This run uses the IHP SG13G2 PDK with a modified .lib file. The gates' delay, capacitance and power values were changed, so the results differ from those of the original IHP SG13G2. The other PDK files (.lef, .gds, wire RC) are unchanged.

**config.mk**
```make
export PLATFORM = ihp-sg13g2
export DESIGN_NAME = mips_exec_ctrl
export DESIGN_NICKNAME = d
export VERILOG_FILES = /design/src/rtl/mips_exec_ctrl.sv
export SDC_FILE = /design/constraint.sdc
export NUM_CORES = 1
export LEC_CHECK = 0
export ABC_AREA = 1
export BUFFER_PORTS_ARGS = -buffer_cell sg13g2_buf_1
export CORE_MARGIN = 20
export CORE_UTILIZATION = 30
export DETAILED_ROUTE_END_ITERATION = 8
export GPL_TIMING_DRIVEN = 0
export LIB_FILES = /design/modified/sg13g2_stdcell_typ_1p20V_25C.lib
export PLACE_DENSITY = 0.61
export SLEW_MARGIN = 25
export SYNTH_ARGS = -nofsm -noshare
export SYNTH_HDL_FRONTEND = slang
export SYNTH_SLANG_ARGS = --single-unit
```
**constraint.sdc**
```tcl
create_clock -name i_clk -period 3.6 [get_ports i_clk]
set_input_delay 0.36 -clock i_clk [delete_from_list [all_inputs] [get_ports i_clk]]
set_output_delay 0.36 -clock i_clk [all_outputs]
set_load 0.1 [all_outputs]
```
**src/rtl/mips_exec_ctrl.sv**
```systemverilog
// Execution sequencer for the 5-stage MIPS pipeline: run / step / pause / restart-with-flush / halt.
// Latency: a command accepted at edge k shows its new state's outputs in the cycle after edge k.
// Backpressure: o_cmd_ready is low in STEP and FLUSH; all outputs decode from registered state only.
// Optional cycle watchdog: define MIPS_EXEC_CYCLE_LIMIT_EN (o_timeout tied 0 when undefined).
module mips_exec_ctrl #(
  parameter int NB_CMD     = 2,
  parameter int NB_CYCLES  = 32,
  parameter int MAX_CYCLES = 1024
) (
  input  logic                 i_clk,
  input  logic                 i_rst,
  input  logic                 i_cmd_valid,
  input  logic [NB_CMD-1:0]    i_cmd,
  output logic                 o_cmd_ready,
  input  logic                 i_halt,
  output logic                 o_pipe_en,
  output logic                 o_pipe_flush,
  output logic                 o_done,
  output logic                 o_step_done,
  output logic                 o_timeout,
  output logic [NB_CYCLES-1:0] o_cycle_count
);

  typedef enum logic [2:0] {
    S_IDLE  = 3'd0,
    S_RUN   = 3'd1,
    S_STEP  = 3'd2,
    S_FLUSH = 3'd3,
    S_DONE  = 3'd4
  } state_t;

  localparam logic [NB_CMD-1:0]    CMD_RUN  = NB_CMD'(1);
  localparam logic [NB_CMD-1:0]    CMD_STEP = NB_CMD'(2);
  localparam logic [NB_CMD-1:0]    CMD_STOP = NB_CMD'(3);
  localparam logic [NB_CYCLES-1:0] LIMIT    = NB_CYCLES'(MAX_CYCLES - 1);

`ifdef MIPS_EXEC_CYCLE_LIMIT_EN
  localparam bit LIMIT_EN = 1'b1;
`else
  localparam bit LIMIT_EN = 1'b0;
`endif

  state_t               state;
  state_t               state_next;
  logic                 pend_step;       // target after FLUSH: 1 = STEP, 0 = RUN
  logic                 pend_step_next;
  logic                 step_done;
  logic [NB_CYCLES-1:0] cnt;

  logic accept;
  logic halt_eff;
  logic cnt_sat;
  logic limit_hit;

  assign accept   = i_cmd_valid && o_cmd_ready;
  // HALT in WB only means something while the pipeline is actually advancing
  assign halt_eff = i_halt && o_pipe_en;
  assign cnt_sat  = &cnt;
  // Watchdog fires on the edge that would take the count from MAX-1 to MAX
  assign limit_hit = LIMIT_EN && (state == S_RUN) && (cnt == LIMIT) && !cnt_sat;

  // State and pending-target registers
  always_ff @(posedge i_clk or posedge i_rst) begin
    if (i_rst) begin
      state     <= S_IDLE;
      pend_step <= 1'b0;
    end else begin
      state     <= state_next;
      pend_step <= pend_step_next;
    end
  end

  // Next-state logic and capture of the restart target when leaving DONE
  always_comb begin
    state_next     = state;
    pend_step_next = pend_step;
    case (state)
      S_IDLE: begin
        if (accept && i_cmd == CMD_RUN)       state_next = S_RUN;
        else if (accept && i_cmd == CMD_STEP) state_next = S_STEP;
      end
      S_RUN: begin
        if (halt_eff)                         state_next = S_DONE;
        else if (limit_hit)                   state_next = S_DONE;
        else if (accept && i_cmd == CMD_STOP) state_next = S_IDLE;
      end
      S_STEP: begin
        state_next = halt_eff ? S_DONE : S_IDLE;
      end
      S_FLUSH: begin
        state_next = pend_step ? S_STEP : S_RUN;
      end
      S_DONE: begin
        if (accept && (i_cmd == CMD_RUN || i_cmd == CMD_STEP)) begin
          state_next     = S_FLUSH;
          pend_step_next = (i_cmd == CMD_STEP);
        end
      end
      default: state_next = S_IDLE;
    endcase
  end

  // Moore output decode from the current state
  always_comb begin
    o_pipe_en    = 1'b0;
    o_pipe_flush = 1'b0;
    o_done       = 1'b0;
    o_cmd_ready  = 1'b0;
    case (state)
      S_IDLE:  o_cmd_ready = 1'b1;
      S_RUN:   begin o_pipe_en = 1'b1; o_cmd_ready = 1'b1; end
      S_STEP:  o_pipe_en = 1'b1;
      S_FLUSH: o_pipe_flush = 1'b1;
      S_DONE:  begin o_done = 1'b1; o_cmd_ready = 1'b1; end
      default: ;
    endcase
  end

  // Step-done pulse lands in the first cycle of the state after STEP
  always_ff @(posedge i_clk or posedge i_rst) begin
    if (i_rst) step_done <= 1'b0;
    else       step_done <= (state == S_STEP);
  end

  assign o_step_done = step_done;

  // Saturating count of enabled cycles, restarted when the flush completes
  always_ff @(posedge i_clk or posedge i_rst) begin
    if (i_rst)                      cnt <= '0;
    else if (state == S_FLUSH)      cnt <= '0;
    else if (o_pipe_en && !cnt_sat) cnt <= cnt + 1'b1;
  end

  assign o_cycle_count = cnt;

`ifdef MIPS_EXEC_CYCLE_LIMIT_EN
  logic timeout;

  // Sticky watchdog flag; a simultaneous HALT counts as a normal finish
  always_ff @(posedge i_clk or posedge i_rst) begin
    if (i_rst)                       timeout <= 1'b0;
    else if (state == S_FLUSH)       timeout <= 1'b0;
    else if (limit_hit && !halt_eff) timeout <= 1'b1;
  end

  assign o_timeout = timeout;
`else
  assign o_timeout = 1'b0;
`endif

endmodule

```
**ihp-sg13g2_excerpts/config.mk**
```make
# Excerpt of ihp-sg13g2/config.mk
# The design's config.mk overrides what is set with ?=.
export DONT_USE_CELLS += \
sg13g2_lgcp_1 \
sg13g2_sighold \
sg13g2_slgcp_1 \
sg13g2_dfrbp_2
export MIN_ROUTING_LAYER    ?= Metal2
export MAX_ROUTING_LAYER    ?= Metal5
```
**ihp-sg13g2_excerpts/tech.lef**
```lef
# Excerpt of ihp-sg13g2/lef/sg13g2_tech.lef
LAYER Metal1
  TYPE ROUTING ;
  DIRECTION HORIZONTAL ;
  PITCH 0.42 ;
  WIDTH 0.16 ;
END Metal1
LAYER Metal2
  TYPE ROUTING ;
  DIRECTION VERTICAL ;
  PITCH 0.48 ;
  WIDTH 0.20 ;
END Metal2
LAYER Metal3
  TYPE ROUTING ;
  DIRECTION HORIZONTAL ;
  PITCH 0.42 ;
  WIDTH 0.20 ;
END Metal3
LAYER Metal4
  TYPE ROUTING ;
  DIRECTION VERTICAL ;
  PITCH 0.48 ;
  WIDTH 0.20 ;
END Metal4
LAYER Metal5
  TYPE ROUTING ;
  DIRECTION HORIZONTAL ;
  PITCH 0.42 ;
  WIDTH 0.20 ;
END Metal5
# Excerpt of ihp-sg13g2/lef/sg13g2_stdcell.lef
SITE CoreSite
  CLASS CORE ;
  SIZE 0.48 BY 3.78 ;
END CoreSite
```
**ihp-sg13g2_excerpts/setRC.tcl**
```tcl
# Excerpt of ihp-sg13g2/setRC.tcl
# kohm/um and pF/um, for estimates until the routed wires are extracted.
set_layer_rc -layer Metal2 -resistance 2.53519E-03 -capacitance 1.69121E-04
set_layer_rc -layer Metal3 -resistance 1.54329E-03 -capacitance 1.82832E-04
set_layer_rc -layer Metal4 -resistance 6.31424E-04 -capacitance 1.66454E-04
set_layer_rc -layer Metal5 -resistance 6.84051E-04 -capacitance 8.57431E-05
set_wire_rc -signal -resistance 2.07259E-03 -capacitance 1.73072E-04
set_wire_rc -clock -resistance 2.48603E-03 -capacitance 1.44812E-04
```
**ihp-sg13g2_excerpts/modified/cells.lib**
```liberty
/* modified .lib: these are not the original PDK's values */
/* Excerpt of the modified library that the flow read. It holds, for a selection of cell families,
   the type with the most total area after synthesis (run 1). It also covers part of the worst setup
   path after synthesis (run 1). Some of that path's arcs have their delay table, with only the
   index points near the path's slews and loads. Further tables are examples, with their first few
   index points only. Other cells, attributes and tables are omitted. */
/* /design/modified/sg13g2_stdcell_typ_1p20V_25C.lib (modified) */
library (sg13g2_stdcell_typ_1p20V_25C) {
  delay_model : table_lookup;
  capacitive_load_unit (1,pf);
  leakage_power_unit : "1pW";
  time_unit : "1ns";
  voltage_unit : "1V";
  input_threshold_pct_fall : 50;
  input_threshold_pct_rise : 50;
  nom_voltage : 1.2;
  output_threshold_pct_fall : 50;
  output_threshold_pct_rise : 50;
  slew_lower_threshold_pct_fall : 20;
  slew_lower_threshold_pct_rise : 20;
  slew_upper_threshold_pct_fall : 80;
  slew_upper_threshold_pct_rise : 80;
  power_lut_template (POWER_7x7ds1) {
    variable_1 : input_transition_time;
    variable_2 : total_output_net_capacitance;
  }
  lu_table_template (TIMING_DELAY_7x7ds1) {
    variable_1 : input_net_transition;
    variable_2 : total_output_net_capacitance;
  }
  power_lut_template (passive_POWER_7x1ds1) {
    variable_1 : input_transition_time;
  }
  cell (sg13g2_a21oi_1) {
    area : 9.072;
    cell_leakage_power : 114.477;
    pin (Y) {
      direction : "output";
      function : "!((A1*A2)+B1)";
      timing () {
        related_pin : "A1";
        timing_sense : negative_unate;
        timing_type : combinational;
        cell_rise (TIMING_DELAY_7x7ds1) {
          index_1 ("0.0186, 0.0966");
          index_2 ("0.001, 0.0234, 0.039");
          values ( \
            "0.0370591, 0.141175, 0.212301", \
            "0.0573918, 0.166818, 0.238279" \
          );
        }
      }
    }
    pin (A1) {
      direction : "input";
      capacitance : 0.00253169;
    }
    pin (A2) {
      direction : "input";
      capacitance : 0.00256157;
    }
    pin (B1) {
      direction : "input";
      capacitance : 0.00241776;
    }
  }
  cell (sg13g2_and2_1) {
    area : 9.072;
    cell_leakage_power : 75.6855;
    pin (X) {
      direction : "output";
      function : "(A*B)";
      timing () {
        related_pin : "A";
        timing_sense : positive_unate;
        timing_type : combinational;
        cell_rise (TIMING_DELAY_7x7ds1) {
          index_1 ("0.0186, 0.0966, 0.174");
          index_2 ("0.001, 0.0234, 0.039");
          values ( \
            "0.0391155, 0.0796984, 0.105483", \
            "0.0581074, 0.0992645, 0.125004", \
            "0.0705705, 0.112215, 0.138088" \
          );
        }
      }
    }
    pin (A) {
      direction : "input";
      capacitance : 0.00269511;
    }
    pin (B) {
      direction : "input";
      capacitance : 0.00268829;
    }
  }
  cell (sg13g2_buf_8) {
    area : 23.5872;
    cell_leakage_power : 360.199;
    pin (X) {
      direction : "output";
      function : "A";
      timing () {
        related_pin : "A";
        timing_sense : positive_unate;
        timing_type : combinational;
        cell_rise (TIMING_DELAY_7x7ds1) {
          index_1 ("0.0186, 0.0966");
          index_2 ("0.001, 0.1872, 0.312");
          values ( \
            "0.06034, 0.139008, 0.186384", \
            "0.101173, 0.181111, 0.228326" \
          );
        }
      }
    }
    pin (A) {
      direction : "input";
      capacitance : 0.00659565;
    }
  }
  cell (sg13g2_dfrbpq_1) {
    area : 48.9888;
    cell_leakage_power : 403.308;
    pin (Q) {
      direction : "output";
      function : "IQ";
      timing () {
        related_pin : "CLK";
        timing_sense : non_unate;
        timing_type : rising_edge;
        cell_rise (TIMING_DELAY_7x7ds1) {
          index_1 ("0.0186, 0.0966");
          index_2 ("0.039, 0.0648, 0.108");
          values ( \
            "0.243682, 0.309803, 0.419781", \
            "0.278883, 0.344674, 0.454726" \
          );
        }
      }
    }
    pin (CLK) {
      direction : "input";
      capacitance : 0.00265889;
      internal_power () {
        rise_power (passive_POWER_7x1ds1) {
          index_1 ("0.0186, 0.0966, 0.174");
          values ( \
            "0.0117096, 0.0113001, 0.0113281" \
          );
        }
      }
    }
    pin (D) {
      direction : "input";
      capacitance : 0.00136284;
    }
    pin (RESET_B) {
      direction : "input";
      capacitance : 0.00488319;
    }
    ff (IQ,IQN) {
      clear : "RESET_B'";
      clocked_on : "CLK";
      next_state : "D";
    }
  }
  cell (sg13g2_inv_1) {
    area : 5.4432;
    cell_leakage_power : 45.3623;
    pin (Y) {
      direction : "output";
      function : "!(A)";
      timing () {
        related_pin : "A";
        timing_sense : negative_unate;
        timing_type : combinational;
        cell_fall (TIMING_DELAY_7x7ds1) {
          index_1 ("0.174, 0.3294, 0.6408");
          index_2 ("0.001, 0.0234, 0.039");
          values ( \
            "0.0463743, 0.139743, 0.180478", \
            "0.0588507, 0.186613, 0.239161", \
            "0.075961, 0.255845, 0.327045" \
          );
        }
      }
    }
    pin (A) {
      direction : "input";
      capacitance : 0.00232263;
    }
  }
  cell (sg13g2_nand2_1) {
    area : 7.2576;
    cell_leakage_power : 56.8719;
    pin (Y) {
      direction : "output";
      function : "!(A*B)";
      internal_power () {
        related_pin : "B";
        rise_power (POWER_7x7ds1) {
          index_1 ("0.0186, 0.0966, 0.174");
          index_2 ("0.001, 0.0234, 0.039");
          values ( \
            "0.00234014, 0.00251714, 0.00248753", \
            "0.00215713, 0.00235383, 0.00236007", \
            "0.0022967, 0.00227985, 0.00232437" \
          );
        }
      }
    }
    pin (A) {
      direction : "input";
      capacitance : 0.00245304;
    }
    pin (B) {
      direction : "input";
      capacitance : 0.0025314;
    }
  }
  cell (sg13g2_nand2_2) {
    area : 10.8864;
    pin (Y) {
      direction : "output";
      function : "!(A*B)";
      timing () {
        related_pin : "A";
        timing_sense : negative_unate;
        timing_type : combinational;
        cell_rise (TIMING_DELAY_7x7ds1) {
          index_1 ("0.0186, 0.0966");
          index_2 ("0.001, 0.0468, 0.078");
          values ( \
            "0.0159469, 0.0676206, 0.101451", \
            "0.0303981, 0.100895, 0.135899" \
          );
        }
      }
    }
    pin (A) {
      direction : "input";
      capacitance : 0.00475288;
    }
    pin (B) {
      direction : "input";
      capacitance : 0.00485616;
    }
  }
  cell (sg13g2_nor2_1) {
    area : 7.2576;
    cell_leakage_power : 72.9727;
    pin (Y) {
      direction : "output";
      function : "!(A+B)";
    }
    pin (A) {
      direction : "input";
      capacitance : 0.00273661;
    }
    pin (B) {
      direction : "input";
      capacitance : 0.00262715;
    }
  }
  cell (sg13g2_nor2b_2) {
    area : 12.7008;
    pin (Y) {
      direction : "output";
      function : "!(A+!B_N)";
      timing () {
        related_pin : "A";
        timing_sense : negative_unate;
        timing_type : combinational;
        cell_rise (TIMING_DELAY_7x7ds1) {
          index_1 ("0.0966, 0.174, 0.3294");
          index_2 ("0.001, 0.0468, 0.078");
          values ( \
            "0.0405312, 0.159772, 0.23112", \
            "0.0487455, 0.186299, 0.258665", \
            "0.0601596, 0.231995, 0.311918" \
          );
        }
      }
    }
    pin (A) {
      direction : "input";
      capacitance : 0.00510449;
    }
    pin (B_N) {
      direction : "input";
      capacitance : 0.00241242;
    }
  }
  cell (sg13g2_o21ai_1) {
    area : 9.072;
    cell_leakage_power : 89.9144;
    pin (Y) {
      direction : "output";
      function : "!((A1+A2)*B1)";
      timing () {
        related_pin : "A2";
        timing_sense : negative_unate;
        timing_type : combinational;
        cell_rise (TIMING_DELAY_7x7ds1) {
          index_1 ("0.0186, 0.0966, 0.174");
          index_2 ("0.001, 0.0234");
          values ( \
            "0.03626, 0.134146", \
            "0.0544964, 0.156235", \
            "0.067296, 0.177813" \
          );
        }
      }
      internal_power () {
        related_pin : "B1";
        rise_power (POWER_7x7ds1) {
          index_1 ("0.0186, 0.0966, 0.174");
          index_2 ("0.001, 0.0234, 0.039");
          values ( \
            "0.00189875, 0.00247455, 0.002466", \
            "0.0017268, 0.00220992, 0.00225361", \
            "0.00189305, 0.00204774, 0.00220062" \
          );
        }
      }
    }
    pin (A1) {
      direction : "input";
      capacitance : 0.00266352;
    }
    pin (A2) {
      direction : "input";
      capacitance : 0.00263907;
    }
    pin (B1) {
      direction : "input";
      capacitance : 0.00253561;
    }
  }
  cell (sg13g2_tielo) {
    area : 7.2576;
    cell_leakage_power : 31.8164;
    pin (L_LO) {
      direction : "output";
      function : "0";
    }
  }
  cell (sg13g2_xnor2_1) {
    area : 14.5152;
    cell_leakage_power : 124.651;
    pin (Y) {
      direction : "output";
      function : "!(A^B)";
      timing () {
        related_pin : "A";
        timing_sense : non_unate;
        timing_type : combinational;
        cell_rise (TIMING_DELAY_7x7ds1) {
          index_1 ("0.0186, 0.0966");
          index_2 ("0.001, 0.0234, 0.039");
          values ( \
            "0.0342695, 0.117441, 0.174099", \
            "0.0516208, 0.137707, 0.194594" \
          );
        }
      }
    }
    pin (A) {
      direction : "input";
      capacitance : 0.00427256;
    }
    pin (B) {
      direction : "input";
      capacitance : 0.00386712;
    }
  }
}
```
# results with the modified .lib
Word level (Yosys, flattened, before mapping)
Index checks and enable logic that the tools add are counted.
{"block": "word_totals", "reg_bits": 37, "input_bits": 6, "out_inout_bits": 38, "word_cells": 45}
{"block": "op_classes", "n_addsub": 1, "eq_ne": 10, "n_mux": 14, "n_reduce_logical": 16}
{"operator": "32-bit 2-to-1 mux", "count": 2}
{"operator": "32-bit by 1-bit adder with 32-bit output, second input constant", "count": 1}
{"operator": "32-bit AND reduction", "count": 1}
{"operator": "3-bit 2-to-1 mux", "count": 6}
{"operator": "3-bit one-hot mux with 5 select lines", "count": 1}
{"operator": "1-bit logical AND", "count": 7}
{"operator": "3-bit by 2-bit == test with 1-bit output, second input constant", "count": 2}
{"operator": "3-bit inequality test, second input constant", "count": 2}
{"operator": "2-bit == test, second input constant", "count": 2}
{"operator": "1-bit 2-to-1 mux", "count": 4}
{"operator": "3-bit by 1-bit == test with 1-bit output, second input constant", "count": 1}
{"operator": "3-bit == test, second input constant", "count": 1}
{"operator": "3-bit logical NOT", "count": 1}
{"operator": "3-bit AND reduction", "count": 1}
{"operator": "3-bit OR reduction", "count": 1}
{"operator": "2-bit by 1-bit == test with 1-bit output, second input constant", "count": 1}
{"operator": "2-bit 2-to-1 mux", "count": 1}
{"operator": "2-bit inequality test, second input constant", "count": 1}
{"operator": "2-bit AND reduction", "count": 1}
{"operator": "2-bit nonzero test", "count": 1}
{"operator": "2-bit OR reduction", "count": 1}
{"operator": "1-bit logical NOT", "count": 1}
{"operator": "1-bit logical OR", "count": 1}

Logic depth before layout (Yosys ltp)
Gate-level depths: netlist (run 1).
{"block": "depth", "depth_word": 8, "mapped_depth": 19, "depth_no_buf": 18}

Worst setup path before layout (run 1)
Ideal clock, no wire load.
{"block": "synth_path", "path_kind": "register to register", "startpoint": "register cnt[3], in the netlist o_cycle_count[3]", "endpoint": "register cnt[13], in the netlist o_cycle_count[13]", "setup_ps": 108, "arrival_time_ps": 2255, "required_time_ps": 3492, "path_slack_ps": 1238, "stages_incl_launch_ff": 20, "path_buffers": 2, "period_less_slack_ps": 2362, "cell_sequence": "dfrbpq_1 -> inv_1 -> nor3_2 -> nand4_1 -> nor3_2 -> nand4_1 -> nor3_2 -> nand4_1 -> nor3_2 -> nand4_1 -> nor3_2 -> nand4_1 -> nor2b_2 -> nand4_1 -> o21ai_1 -> buf_8 -> nand2_2 -> buf_8 -> nand2_2 -> nand2_2"}
{"block": "synth_via", "elab_chain_len": 4, "word_cells_on_any_way": 7, "cone_classes": "1 x add/sub; 2 x mux; 4 x reduce/logical"}
{"item": "start, declared", "line": "48", "source": "logic [NB_CYCLES-1:0] cnt;"}
{"item": "start signal, assigned", "line": "131", "source": "else if (o_pipe_en && !cnt_sat) cnt <= cnt + 1'b1;"}
{"item": "branches (longest 4 deep; another with 32-bit by 1-bit adder with 32-bit output)"}
Parallel ways; which one is timed is not known. The select of a mux whose other input is x is not followed.
A chain may end at the register's enable or synchronous reset.

Worst setup path in the final report (run 1)
{"block": "layout_path", "startpoint": "register cnt[0], in the netlist o_cycle_count[0]", "endpoint": "register cnt[21], in the netlist o_cycle_count[21]"}
Same word-level chain as after synthesis.

Use of the excerpt's cells after synthesis (run 1)
{"cell": "dfrbpq_1", "count": 37, "area_um2": 1812.6}
{"cell": "o21ai_1", "count": 38, "area_um2": 344.7}
{"cell": "nand2_1", "count": 47, "area_um2": 341.1}
{"cell": "inv_1", "count": 43, "area_um2": 234.1}
{"cell": "xnor2_1", "count": 11, "area_um2": 159.7}
{"cell": "nor2_1", "count": 16, "area_um2": 116.1}
{"cell": "a21oi_1", "count": 8, "area_um2": 72.6}
{"cell": "buf_8", "count": 3, "area_um2": 70.8}
{"cell": "nand2_2", "count": 4, "area_um2": 43.5}
{"cell": "and2_1", "count": 2, "area_um2": 18.1}
{"cell": "nor2b_2", "count": 1, "area_um2": 12.7}
{"cell": "tielo", "count": 1, "area_um2": 7.3}
{"cell": "types not in the excerpt (11)", "count": 53, "area_um2": 546.1}
{"cell": "total", "count": 264, "area_um2": 3779.4}

Worst setup path after synthesis (run 1), arc by arc
Ideal clock, no wire load.
{"block": "synth_path_start", "path_kind": "register to register", "launch_clock_arrival_ns": 0.0000}
{"cell": "dfrbpq_1", "arc": "CLK -> Q", "edge_in_out": "rise -> rise", "input_transition_ns": 0.0000, "load_cap_pF": 0.1024, "cell_delay_ns": 0.3971}
{"cell": "inv_1", "arc": "A -> Y", "edge_in_out": "rise -> fall", "input_transition_ns": 0.3861, "load_cap_pF": 0.0102, "cell_delay_ns": 0.1185}
{"cell": "nor3_2", "arc": "B -> Y", "edge_in_out": "fall -> rise", "input_transition_ns": 0.0907, "load_cap_pF": 0.0104, "cell_delay_ns": 0.1030}
{"cell": "nand4_1", "arc": "A -> Y", "edge_in_out": "rise -> fall", "input_transition_ns": 0.0862, "load_cap_pF": 0.0138, "cell_delay_ns": 0.1450}
{"cell": "nor3_2", "arc": "C -> Y", "edge_in_out": "fall -> rise", "input_transition_ns": 0.1791, "load_cap_pF": 0.0118, "cell_delay_ns": 0.1095}
{"cell": "nand4_1", "arc": "A -> Y", "edge_in_out": "rise -> fall", "input_transition_ns": 0.1028, "load_cap_pF": 0.0133, "cell_delay_ns": 0.1463}
{"cell": "nor3_2", "arc": "C -> Y", "edge_in_out": "fall -> rise", "input_transition_ns": 0.1738, "load_cap_pF": 0.0116, "cell_delay_ns": 0.1083}
{"cell": "nand4_1", "arc": "A -> Y", "edge_in_out": "rise -> fall", "input_transition_ns": 0.1018, "load_cap_pF": 0.0110, "cell_delay_ns": 0.1310}
{"cell": "nor3_2", "arc": "C -> Y", "edge_in_out": "fall -> rise", "input_transition_ns": 0.1580, "load_cap_pF": 0.0075, "cell_delay_ns": 0.0894}
{"cell": "nand4_1", "arc": "A -> Y", "edge_in_out": "rise -> fall", "input_transition_ns": 0.0817, "load_cap_pF": 0.0132, "cell_delay_ns": 0.1397}
{"cell": "nor3_2", "arc": "C -> Y", "edge_in_out": "fall -> rise", "input_transition_ns": 0.1722, "load_cap_pF": 0.0087, "cell_delay_ns": 0.0964}
{"cell": "nand4_1", "arc": "A -> Y", "edge_in_out": "rise -> fall", "input_transition_ns": 0.0886, "load_cap_pF": 0.0098, "cell_delay_ns": 0.1196}
{"cell": "nor2b_2", "arc": "A -> Y", "edge_in_out": "fall -> rise", "input_transition_ns": 0.1458, "load_cap_pF": 0.0080, "cell_delay_ns": 0.0656}
{"cell": "nand4_1", "arc": "A -> Y", "edge_in_out": "rise -> fall", "input_transition_ns": 0.0565, "load_cap_pF": 0.0048, "cell_delay_ns": 0.0784}
{"cell": "o21ai_1", "arc": "A2 -> Y", "edge_in_out": "fall -> rise", "input_transition_ns": 0.1092, "load_cap_pF": 0.0067, "cell_delay_ns": 0.0829}
{"cell": "buf_8", "arc": "A -> X", "edge_in_out": "rise -> rise", "input_transition_ns": 0.0701, "load_cap_pF": 0.0180, "cell_delay_ns": 0.0946}
{"cell": "nand2_2", "arc": "A -> Y", "edge_in_out": "rise -> fall", "input_transition_ns": 0.0269, "load_cap_pF": 0.0299, "cell_delay_ns": 0.0740}
{"cell": "buf_8", "arc": "A -> X", "edge_in_out": "fall -> fall", "input_transition_ns": 0.0803, "load_cap_pF": 0.0271, "cell_delay_ns": 0.1099}
{"cell": "nand2_2", "arc": "A -> Y", "edge_in_out": "fall -> rise", "input_transition_ns": 0.0299, "load_cap_pF": 0.0048, "cell_delay_ns": 0.0226}
{"cell": "nand2_2", "arc": "A -> Y", "edge_in_out": "rise -> fall", "input_transition_ns": 0.0202, "load_cap_pF": 0.0014, "cell_delay_ns": 0.0226}
{"block": "synth_path_end", "arrival_time_ns": 2.2546, "required_time_ns": 3.4925, "path_slack_ns": 1.2378}

# results with the modified .lib
==> out/results.md, run 1 <==
| Item | Reported |
| --- | --- |
| Outcome | completed |
| Power per cell area | 318.9 mW/mm² |
| Leading cell types in the layout, fill and taps excluded | 60 x sg13g2_buf_1, 47 x sg13g2_nand2_1, 43 x sg13g2_inv_1 |
| CTS H-tree depth | 3 |
| Peak Freq | 362.4 MHz |
| Arrival @ worst endpoint | 2890 ps |
| Syn_area_per_cell | 14.32 µm² |
| Via total after detailed routing | 1816 |
| # Post-CTS Setup Buffers | 0 |
| Count of fill cells added during filler insertion | 791 |
| Total power of the final layout | 1390 µW |
| Max-fanout violation count | 0 |
| Die area | 0.02318 mm² |
| Layout area overhead | 15.36% |
| Netlist Area Pre-Place | 0.003779 mm² |
| Final weighted congestion in routability-driven placement | 0.5265 |
| Path class of the lowest-slack min-delay path | reg2reg |
| Sequential share of the synthesized area | 0.4796 |
| Wire length of the first global-routing pass | 11.91 mm |
| Most common library cell in the layout ignoring fill and taps | sg13g2_buf_1 |
| Final routed wirelength across all metal layers | 7.574 mm |
| Net total in the final layout | 337 |
| Clock Root Buffer | sg13g2_buf_4 |
| Total of max-cap violations | 0 |
| Max rail drop VDD | 3.298 mV |
| Startpoint Class | flip-flop |
| Register bit total from synthesis | 37 |
| Number of detailed-route iterations in the first pass | 4 |
| Distinct cell type count after synthesis | 23 |
| Clock skew after layout | 5.834 ps |
| Rows | 28 |
| Well Taps | 0 |
| Number of global-route vias before repair | 1869 |
| RSZ-0062 raised after global routing | false |
| Count of cells resized by post-cts repair | 0 |
| Clock-pin slew of the registers on the worst-case setup and hold paths | 40 ps |
| Total clock buffers created by CTS | 9 |
| Post-layout minimum cycle time | 2759 ps |
| Global routing usage summed across all routing layers | 0.04603 |
| Required time worst endpoint | 3730 ps |
| Count of cells along the worst register-to-register path | 20 |
| Initial antenna violation count | 0 |
| Max-Slew Margin vs Limit | 0.8107 |
| Nets in the synthesized netlist | 270 |
| Metal2 usage | 0.1113 |
| Starting Density | 0.3193 |
| Fin Setup TNS | 0 ps |
| Global routing's busiest layer | Metal2 |
| Post-Route Hold Slack | 247.7 ps |
| Residual overflow from global routing | 0 |
| Pin count of the biggest net entering global routing | 9 |
| Skew-Pair Late Insertion Delay | 240 ps |
| Horizontal die dimension | 152.2 µm |
| Slew Viols, Final | 0 |
| Post-DR wirelength/cell | 22.81 µm |
| Transition time at the pin with the least slew margin | 474.6 ps |
| Detailed router's first-iteration violation count | 91 |
| Height of the die | 152.2 µm |
| Quantity of I/O buffers inserted on ports | 42 |
| Number of cells on the worst hold path | 2 |
| Number of clock sinks | 37 |
| Final HPWL from detailed placement | 5.986 mm |
| Maximum root-to-sink buffer count | 2 |
| Static leakage | 0.2708 µW |
| Routing usage on Metal3 | 0.07666 |
| Antenna violation net count after detailed routing | 0 |
| Reg-to-reg slack, setup | 840 ps |
| Crit-path max FO | 8 |
| Total setup violations reported at the end of the flow | 0 |
| Endpoint kind of the worst setup timing path | flip-flop |
| Number of warning messages in the yosys log | 1 |
| Core region area | 0.01184 mm² |
| CTS tree | done |
| Top-level port count | 44 |
| Proportion of layout cells with a drive suffix above 1 | 0.08735 |
| DRC violation count after routing | 0 |
| Total count of hold-check failures in the final report | 0 |
| Antenna Cells | 0 |
| Final clock period utilization by the worst path | 0.7664 |
| Type of the worst setup path | reg2reg |
| Global-route track usage on Metal4 | 0 |
| Predominant post-synthesis flop cell | sg13g2_dfrbpq_1 |
| Synthesized instance count | 264 |
| Routed via count divided by cell count | 5.470 |
| Post-cts hold buffer count | 0 |
metrics by stage:
step	utilization	std cells	setup WS (ps)	cell area, µm²
final	0.3683	332	840.9	4360
after CTS	0.3683	332	795.2	4360
after detailed placement	0.3536	320	843.7	4186
after floorplan	-	264	1238	3779
after global routing	0.3683	332	521.7	4360
after global placement	0.3450	306	1179	4084
path summary, 6_finish.rpt:
check / from / endpoint
max: o_cycle_count[0] / o_cycle_count[21]
min: pend_step / pend_step
max reg2reg: o_cycle_count[0] / o_cycle_count[21]
min reg2reg: pend_step / pend_step
max in group asynchronous: i_rst / o_cycle_count[16]
min in group asynchronous: i_rst / o_cycle_count[3]
worst max-delay path, stage by stage (launching register included):
cell             delay [ps]
sg13g2_dfrbpq_1         200
sg13g2_nand2_2           60
sg13g2_nor3_2           100
sg13g2_nand4_1          180
sg13g2_nor3_2           130
sg13g2_nand4_1          180
sg13g2_nor3_2           130
sg13g2_nand4_1          160
sg13g2_nor3_2           100
sg13g2_nand4_1          190
sg13g2_nor3_2           130
sg13g2_nand4_1          150
sg13g2_nor2b_2           70
sg13g2_nand4_1          100
sg13g2_o21ai_1           80
sg13g2_buf_8            100
sg13g2_nand2_2           40
sg13g2_buf_1            170
sg13g2_buf_8            130
sg13g2_buf_1            150
sg13g2_o21ai_1           70
cell type report:
cell class              instances  area [µm²]  share of cell area
repair buffers                 56       406.4             0.09322
tie cells                       1       7.258            0.001665
multi-input cells             172        1588              0.3641
plain buffers                   9       123.4             0.02830
clock buffers                  12       174.2             0.03995
inverters                      45       248.6             0.05701
flip-flops and latches         37        1813              0.4157
cells by family (layout without fill, tap and decap cells):
family / Yosys count / after routing / synth area share
xor gates and xnor gates: 14 / 14 / 0.05377
and+or+nand+nor: 112 / 112 / 0.2559
buffers and inverters: 54 / 122 / 0.09842
DFF: 37 / 37 / 0.4796
other: 1 / 1 / 0.001920
AOI/OAI and AO/OA: 46 / 46 / 0.1104
state kept, by name, summed over array words and instances, names as in the netlist:
register / count
pend_step: 1
o_step_done: 1
state: 3
o_cycle_count: 32
routing by layer:
layer,vias to the layer above,part of all wire,routed length [µm]
Metal4,2,0.014,108
Metal1,1005,-,-
Metal5,-,0.00092,7
Metal3,32,0.46,3451
Metal2,777,0.53,4006
power by group:
| part | switching (µW) | total [µW] | internal (µW) |
|---|---|---|---|
| sequential | 21.5 | 682 | 660 |
| combinational | 352 | 496 | 144 |
| clock | 93.3 | 212 | 119 |
| total | 467 | 1390 | 923 |
cell usage after synthesis, types with 2 or more instances:
library cell,n,share of area
sg13g2_xnor2_1,11,0.042
sg13g2_buf_8,3,0.019
sg13g2_nand2_2,4,0.012
sg13g2_buf_1,4,0.0077
sg13g2_nor2_1,16,0.031
sg13g2_nand4_1,10,0.029
sg13g2_xor2_1,3,0.012
sg13g2_nor3_2,5,0.022
sg13g2_nor3_1,5,0.012
sg13g2_a21oi_1,8,0.019
sg13g2_nand2_1,47,0.090
sg13g2_dfrbpq_1,37,0.48
sg13g2_inv_1,43,0.062
sg13g2_nor2b_1,6,0.014
sg13g2_inv_2,2,0.0038
sg13g2_nand3_1,15,0.036
sg13g2_and2_1,2,0.0048
sg13g2_o21ai_1,38,0.091
Power figures use the tool's default switching activity.
==> inputs of run 2 (changes only) <==
- ABC_AREA: 1 -> 0
- PLACE_DENSITY: 0.61 -> 0.62
- clock period: 3.6 -> 2.4 ns (I/O delays scaled with it)
# results with the modified .lib
==> out/results.md, run 2 <==
| Item | Reported | vs previous |
| --- | --- | --- |
| Well Taps | 0 | unchanged |
| Post-Route Hold Slack | 178.7 ps | -68.98 ps |
| Routing usage on Metal3 | 0.08191 | +0.005251 |
| Routed length on Metal2 | 4.218 mm | +5.3% |
| Horizontal die dimension | 151.5 µm | -0.48% |
| Clock-pin slew of the registers on the worst-case setup and hold paths | 50 ps | about the same |
| Max rail drop VDD | 4.321 mV | +31% |
| Outcome | completed |  |
| Main area contributors after synthesis | sg13g2_dfrbpq_1 49%, sg13g2_a21oi_1 5.6%, sg13g2_nor2_1 3.9%, sg13g2_nor3_1 3.9%, sg13g2_nand4_1 3.8% |  |
| Antenna Cells | 0 | unchanged |
| Max-Slew Margin vs Limit | 0.8116 | +0.0008770 |
| Sequential share of the synthesized area | 0.4859 | +0.006313 |
| Number of clock sinks | 37 | unchanged |
| Number of detailed-route iterations in the first pass | 4 | unchanged |
| Antenna violation net count after detailed routing | 0 | unchanged |
| Rows | 28 | unchanged |
| Proportion of layout cells with a drive suffix above 1 | 0.06376 | -0.02359 |
| Pin count of the biggest net entering global routing | 9 | unchanged |
| Routed via count divided by cell count | 6.372 | +17% |
| Register bit total from synthesis | 37 | unchanged |
| Nets in the synthesized netlist | 237 | -12% |
| Quantity of I/O buffers inserted on ports | 42 | unchanged |
| Number of global-route vias before repair | 1997 | +6.8% |
| Final weighted congestion in routability-driven placement | 0.5093 | -3.3% |
| Clock Root Buffer | sg13g2_buf_4 |  |
| Total power of the final layout | 1995 µW | +43% |
| Path class of the lowest-slack min-delay path | in2reg |  |
| Final clock period utilization by the worst path | 0.8636 |  |
| Syn_area_per_cell | 16.15 µm² | +13% |
| Skew-Pair Late Insertion Delay | 240 ps | about the same |
| Commonest cells in the synthesized netlist | 37 x sg13g2_dfrbpq_1, 23 x sg13g2_a21oi_1, 20 x sg13g2_nor2_1, 18 x sg13g2_nand2_1, 16 x sg13g2_nor3_1 |  |
| Total of max-cap violations | 0 | unchanged |
| Number of flip-flops in the largest register | 32 | unchanged |
| Share of the synthesized area in the top cell type | 0.4859 | +0.006313 |
| Final core utilization | 0.3677 | -0.0006760 |
| Max-fanout violation count | 0 | unchanged |
| Most common library cell in the layout ignoring fill and taps | sg13g2_buf_1 |  |
| Leading cell types in the layout, fill and taps excluded | 58 x sg13g2_buf_1, 37 x sg13g2_dfrbpq_1, 23 x sg13g2_a21oi_1 |  |
| Metal3 WL | 3.875 mm | +12% |
| Dominant cell by count in the synthesized netlist | sg13g2_dfrbpq_1 |  |
| Power per cell area | 462.4 mW/mm² | +45% |
| Height of the die | 151.5 µm | -0.48% |
| Total count of hold-check failures in the final report | 0 | unchanged |
| # Post-CTS Setup Buffers | 0 | unchanged |
| Netlist Area Pre-Place | 0.003730 mm² | -1.3% |
| Global-route track usage on Metal4 | 0 | unchanged |
| Top-level port count | 44 | unchanged |
| Reg-to-reg slack, setup | 900 ps | +60 ps |
| Slew Viols, Final | 0 | unchanged |
| Type of the worst setup path | reg2out |  |
| Core region area | 0.01174 mm² | -0.86% |
| Crit-path max FO | 8 | unchanged |
| Total clock buffers created by CTS | 9 | unchanged |
| Wire length of the first global-routing pass | 13.13 mm | +10% |
| Via total after detailed routing | 1899 | +4.6% |
| Final routed wirelength across all metal layers | 8.174 mm | +7.9% |
| Number of warning messages in the yosys log | 1 | unchanged |
| Residual overflow from global routing | 0 | unchanged |
| Maximum root-to-sink buffer count | 2 | unchanged |
| Peak Freq | 482.5 MHz |  |
| Transition time at the pin with the least slew margin | 472.4 ps | -2.200 ps |
| Global routing usage summed across all routing layers | 0.05064 | +0.004610 |
| Total setup violations reported at the end of the flow | 0 | unchanged |
| Destination of the worst register-to-register timing path | o_cycle_count[22] |  |
| Post-synthesis cell type with the largest combined area | sg13g2_dfrbpq_1 |  |
| Required time worst endpoint | 2160 ps | -1570 ps |
| Starting Density | 0.3179 | -0.001410 |
| Worst reg2reg path startpoint | state[0] |  |
| Die area | 0.02296 mm² | -0.96% |
| RSZ-0062 raised after global routing | false |  |
| Distinct cell type count after synthesis | 29 | +26% |
| Detailed router's first-iteration violation count | 76 | -16% |
| Net total in the final layout | 303 | -10% |
| Startpoint Class | flip-flop |  |
| Synthesized instance count | 231 | -13% |
| CTS H-tree depth | 3 | unchanged |
| Fin Setup TNS | 0 ps | unchanged |
| Metal2 usage | 0.1257 | +0.01445 |
| CTS tree | done |  |
| Global routing's busiest layer | Metal2 |  |
| Post-layout minimum cycle time | 2073 ps |  |
| Post-DR wirelength/cell | 27.43 µm | +20% |
| Clock skew after layout | 7.423 ps | +1.589 ps |
| DRC violation count after routing | 0 | unchanged |
| Static leakage | 0.2683 µW | -0.91% |
| Metal4 Routed Length | 80 µm | -26% |
| Final HPWL from detailed placement | 6.278 mm | +4.9% |
| End of the critical path | o_pipe_flush |  |
| Count of fill cells added during filler insertion | 783 | -1.0% |
| Count of cells along the worst register-to-register path | 8 | -60% |
| Crit. Startpoint | state[0] |  |
| Endpoint kind of the worst setup timing path | output port |  |
| Predominant post-synthesis flop cell | sg13g2_dfrbpq_1 |  |
| Initial antenna violation count | 0 | unchanged |
| Layout area overhead | 15.66% |  |
| Arrival @ worst endpoint | 1830 ps | -1060 ps |
run 2: cell types whose count changed after synthesis, moves of 8 or more:
cell            delta
sg13g2_nor3_1     +11
sg13g2_and2_1      +9
sg13g2_xnor2_1     -9
sg13g2_a21oi_1    +15
sg13g2_o21ai_1    -28
sg13g2_and4_1      +8
sg13g2_inv_1      -31
sg13g2_nand2_1    -29
run 2: final cells by class:
class / count / area (µm²) / share of cell area
Tie cell: 1 / 7.258 / 0.001682
Sequential cell: 37 / 1813 / 0.4201
Buffer: 7 / 103.4 / 0.02397
Timing Repair Buffer: 55 / 406.4 / 0.09420
Multi-Input combinational cell: 174 / 1745 / 0.4045
Clock buffer: 12 / 174.2 / 0.04037
Inverter: 12 / 65.32 / 0.01514
run 2: critical path, stage by stage, from the launching register on:
cell,delay (ps)
sg13g2_dfrbpq_1,190
sg13g2_buf_16,80
sg13g2_buf_1,180
sg13g2_nand2_2,160
sg13g2_inv_1,110
sg13g2_buf_1,220
sg13g2_buf_1,160
sg13g2_buf_1,230
sg13g2_buf_4,260
run 2: where the power goes:
group | internal (µW) | total [µW] | switching, µW
clock network | 178 | 321 | 143
logic | 147 | 620 | 473
registers | 1010 | 1050 | 45.6
total | 1330 | 1990 | 662
run 2: timing repair:
| item | 4_1_cts | 5_1_grt |
|---|---|---|
| gates resized for setup | 1 | 2 |
| setup endpoints to repair | 1 | 1 |
| hold buffers | 0 | 0 |
| pin swaps | 0 | 0 |
run 2: how the worst min path moves through the flow:
stage / start / end / slack (ps) / cells past startpoint
after floorplan: pend_step / pend_step / 240 / 2
after global placement: o_cycle_count[1] / o_cycle_count[1] / 250 / 2
after detailed placement: o_cycle_count[1] / o_cycle_count[1] / 260 / 2
after CTS: i_halt / state[2] / 160 / 3
after global routing: i_halt / state[2] / 170 / 3
final: i_halt / state[2] / 180 / 3
run 2: cells by family (layout without fill, tap and decap cells):
| kind of cell | after synthesis | count (layout) | share of synthesized area |
|---|---|---|---|
| XOR/XNOR | 4 | 4 | 0.01556 |
| multiplexers | 3 | 3 | 0.01459 |
| AND/OR/NAND/NOR | 122 | 122 | 0.3142 |
| buffers and inverters | 19 | 86 | 0.04523 |
| AO/OA/AOI/OAI | 45 | 45 | 0.1225 |
| flip-flops | 37 | 37 | 0.4859 |
| other | 1 | 1 | 0.001946 |
run 2: metal layers:
metal / vias to the layer above / part of all wire
Metal5: - / 0
Metal4: 0 / 0.0098
Metal3: 22 / 0.47
Metal2: 871 / 0.52
Metal1: 1006 / -
run 2: metrics by stage:
| step | cell area, µm² | cells | worst slack [ps] |
|---|---|---|---|
| floorplan | 3730 | 231 | 1101 |
| global placement | 4035 | 273 | 509.1 |
| detailed placement | 4130 | 286 | 247.6 |
| CTS | 4306 | 298 | 109.9 |
| global route | 4315 | 298 | 102.7 |
| finish | 4315 | 298 | 327.5 |
==> inputs of run 3 (changes only) <==
- PLACE_DENSITY: 0.62 -> default
# results with the modified .lib
==> out/results.md, run 3 (same netlist as run 2, synthesis figures left out) <==
| Item | Reported | vs previous |
| --- | --- | --- |
| Outcome | completed |  |
| Sequential power share | 0.528 | about the same |
| Final HPWL from detailed placement | 6.427 mm | +2.4% |
| Final routed wirelength across all metal layers | 8.210 mm | +0.44% |
| Die area | 0.02296 mm² | unchanged |
| Clock group share of total power | 0.162 | about the same |
| Height of the die | 151.5 µm | unchanged |
| Max rail drop VDD | 2.201 mV | -49% |
| # Post-CTS Setup Buffers | 0 | unchanged |
| RSZ-0062 raised after global routing | false |  |
| Arrival @ worst endpoint | 1890 ps | +60 ps |
| Register cell area after layout | 0.001813 mm² | unchanged |
| Net total in the final layout | 303 | unchanged |
| Final clock period utilization by the worst path | 0.8878 | +0.02429 |
| Switching part of the total power | 0.3328 | +0.001133 |
| Number of detailed-route iterations in the first pass | 4 | unchanged |
| Wire length of the first global-routing pass | 13.15 mm | +0.17% |
| CTS tree | done |  |
| Fin Setup TNS | 0 ps | unchanged |
| Cell count after placement | 286 | unchanged |
| Peak per-stage delay on the critical path | 260 ps | about the same |
| Well Taps | 0 | unchanged |
| Starting Density | 0.3179 | unchanged |
| Pin count of the biggest net entering global routing | 9 | unchanged |
| Residual overflow from global routing | 0 | unchanged |
| Required time worst endpoint | 2160 ps | about the same |
| Crit-path max FO | 8 | unchanged |
| Max-fanout violation count | 0 | unchanged |
| Power per cell area | 463.4 mW/mm² | +0.22% |
| Routed via count divided by cell count | 6.362 | -0.16% |
| Total count of hold-check failures in the final report | 0 | unchanged |
| Number of cells on the worst hold path | 3 | unchanged |
| Path class of the lowest-slack min-delay path | in2reg |  |
| Type of the worst setup path | reg2out |  |
| Total clock buffers created by CTS | 9 | unchanged |
| Clock-pin slew of the registers on the worst-case setup and hold paths | 40 ps | about the same |
| Via total after detailed routing | 1896 | -0.16% |
| Antenna violation net count after detailed routing | 0 | unchanged |
| Count of cells along the worst register-to-register path | 8 | unchanged |
| Internal | 1333 µW | about the same |
| Proportion of layout cells with a drive suffix above 1 | 0.06040 | -0.003356 |
| Post-Route Hold Slack | 176.2 ps | -2.508 ps |
| Startpoint Class | flip-flop |  |
| Number of clock sinks | 37 | unchanged |
| Global routing usage summed across all routing layers | 0.05111 | +0.0004704 |
| CTS H-tree depth | 3 | unchanged |
| Initial antenna violation count | 0 | unchanged |
| Endpoint kind of the worst setup timing path | output port |  |
| DRC violation count after routing | 0 | unchanged |
| Count of fill cells added during filler insertion | 778 | -0.64% |
| Crit-path slowest cell | sg13g2_buf_4 |  |
| Total of max-cap violations | 0 | unchanged |
| Rows | 28 | unchanged |
| Max-Slew Margin vs Limit | 0.8117 | about the same |
| Count of cells resized by post-cts repair | 1 | unchanged |
| Transition time at the pin with the least slew margin | 472.2 ps | -0.1810 ps |
| Detailed router's first-iteration violation count | 124 | +63% |
| Leading cell types in the layout, fill and taps excluded | 58 x sg13g2_buf_1, 37 x sg13g2_dfrbpq_1, 23 x sg13g2_a21oi_1 |  |
| Core region area | 0.01174 mm² | unchanged |
| Maximum root-to-sink buffer count | 2 | unchanged |
| Net switching power of the design | 664.7 µW | +0.47% |
| Quantity of I/O buffers inserted on ports | 42 | unchanged |
| Antenna Cells | 0 | unchanged |
| Number of global-route vias before repair | 1973 | -1.2% |
| Final weighted congestion in routability-driven placement | 0.5092 | about the same |
| Slew Viols, Final | 0 | unchanged |
| Number of flip-flops in the largest register | 32 | unchanged |
| Most common library cell in the layout ignoring fill and taps | sg13g2_buf_1 |  |
| Top-level port count | 44 | unchanged |
| Static leakage | 0.2698 µW | +0.55% |
| Post-layout minimum cycle time | 2131 ps | +58.29 ps |
| Post-DR wirelength/cell | 27.55 µm | +0.44% |
| Layout area overhead | 15.56% | about the same |
| Total power of the final layout | 1998 µW | +0.13% |
| Combinational share of power | 0.310 | about the same |
| Clock skew after layout | 5.549 ps | -1.873 ps |
| Cell breakdown of the critical path | buf_16, buf_1, nand2_1, inv_1, buf_1, buf_1, buf_1, buf_4 |  |
| Clock Root Buffer | sg13g2_buf_4 |  |
| Total setup violations reported at the end of the flow | 0 | unchanged |
| Skew-Pair Late Insertion Delay | 250 ps | about the same |
| Peak Freq | 469.3 MHz | -2.7% |
| Final cell count without fillers | 298 | unchanged |
| Post-cts hold buffer count | 0 | unchanged |
| CP most frequent cell | sg13g2_buf_1 |  |
| Area taken by multi-input logic gates | 0.001742 mm² | -0.21% |
| Horizontal die dimension | 151.5 µm | unchanged |
run 3: cell types whose count changed in the layout (fill, tap and decap cells not counted):
cell            delta
sg13g2_nand2_1     +1
sg13g2_nand2_2     -1
run 3: through the flow:
step           cell area, µm²    util  worst slack, ps
2_1_floorplan            3730       -             1101
3_3_place_gp             4035  0.3438            527.6
3_5_place_dp             4130  0.3519            276.4
4_1_cts                  4306  0.3669            122.9
5_1_grt                  4311  0.3673            10.56
6_report                 4311  0.3673            269.2
run 3: final timing paths:
check | slack, ps | start | to
max | 270 | state[0] | o_pipe_flush
min | 180 | i_halt | state[2]
max reg2reg | 850 | state[0] | o_cycle_count[22]
min reg2reg | 260 | o_cycle_count[1] | o_cycle_count[1]
max in group asynchronous | 1400 | i_rst | o_cycle_count[10]
min in group asynchronous | 360 | i_rst | o_cycle_count[6]
run 3: power by group through the flow:
stage / registers (µW) / logic, µW / clock network, µW
floorplan: 1250 / 309 / 0
global placement: 1070 / 608 / 0
detailed placement: 1070 / 623 / 0
CTS: 1050 / 626 / 326
global route: 1060 / 663 / 351
finish: 1060 / 619 / 323
run 3: metal layers:
metal   track usage  wire length [µm]  up-vias
Metal5            0                 0        -
Metal4            0               204        0
Metal3      0.08146              3767       28
Metal2       0.1285              4238      863
Metal1            -                 -     1005
run 3: area by class of cell:
type / count / share of cell area
plain buffers: 7 / 0.02399
inverters: 12 / 0.01515
repair buffers: 55 / 0.09428
flip-flops and latches: 37 / 0.4205
multi-input cells: 174 / 0.4040
tie cells: 1 / 0.001684
clock buffers: 12 / 0.04040
run 3: worst max-delay path, delay by kind of cell, from the launching register on:
family | cells | cell delay [ps]
and+or+nand+nor | 1 | 210
DFF | 1 | 190
buffers and inverters | 7 | 1250
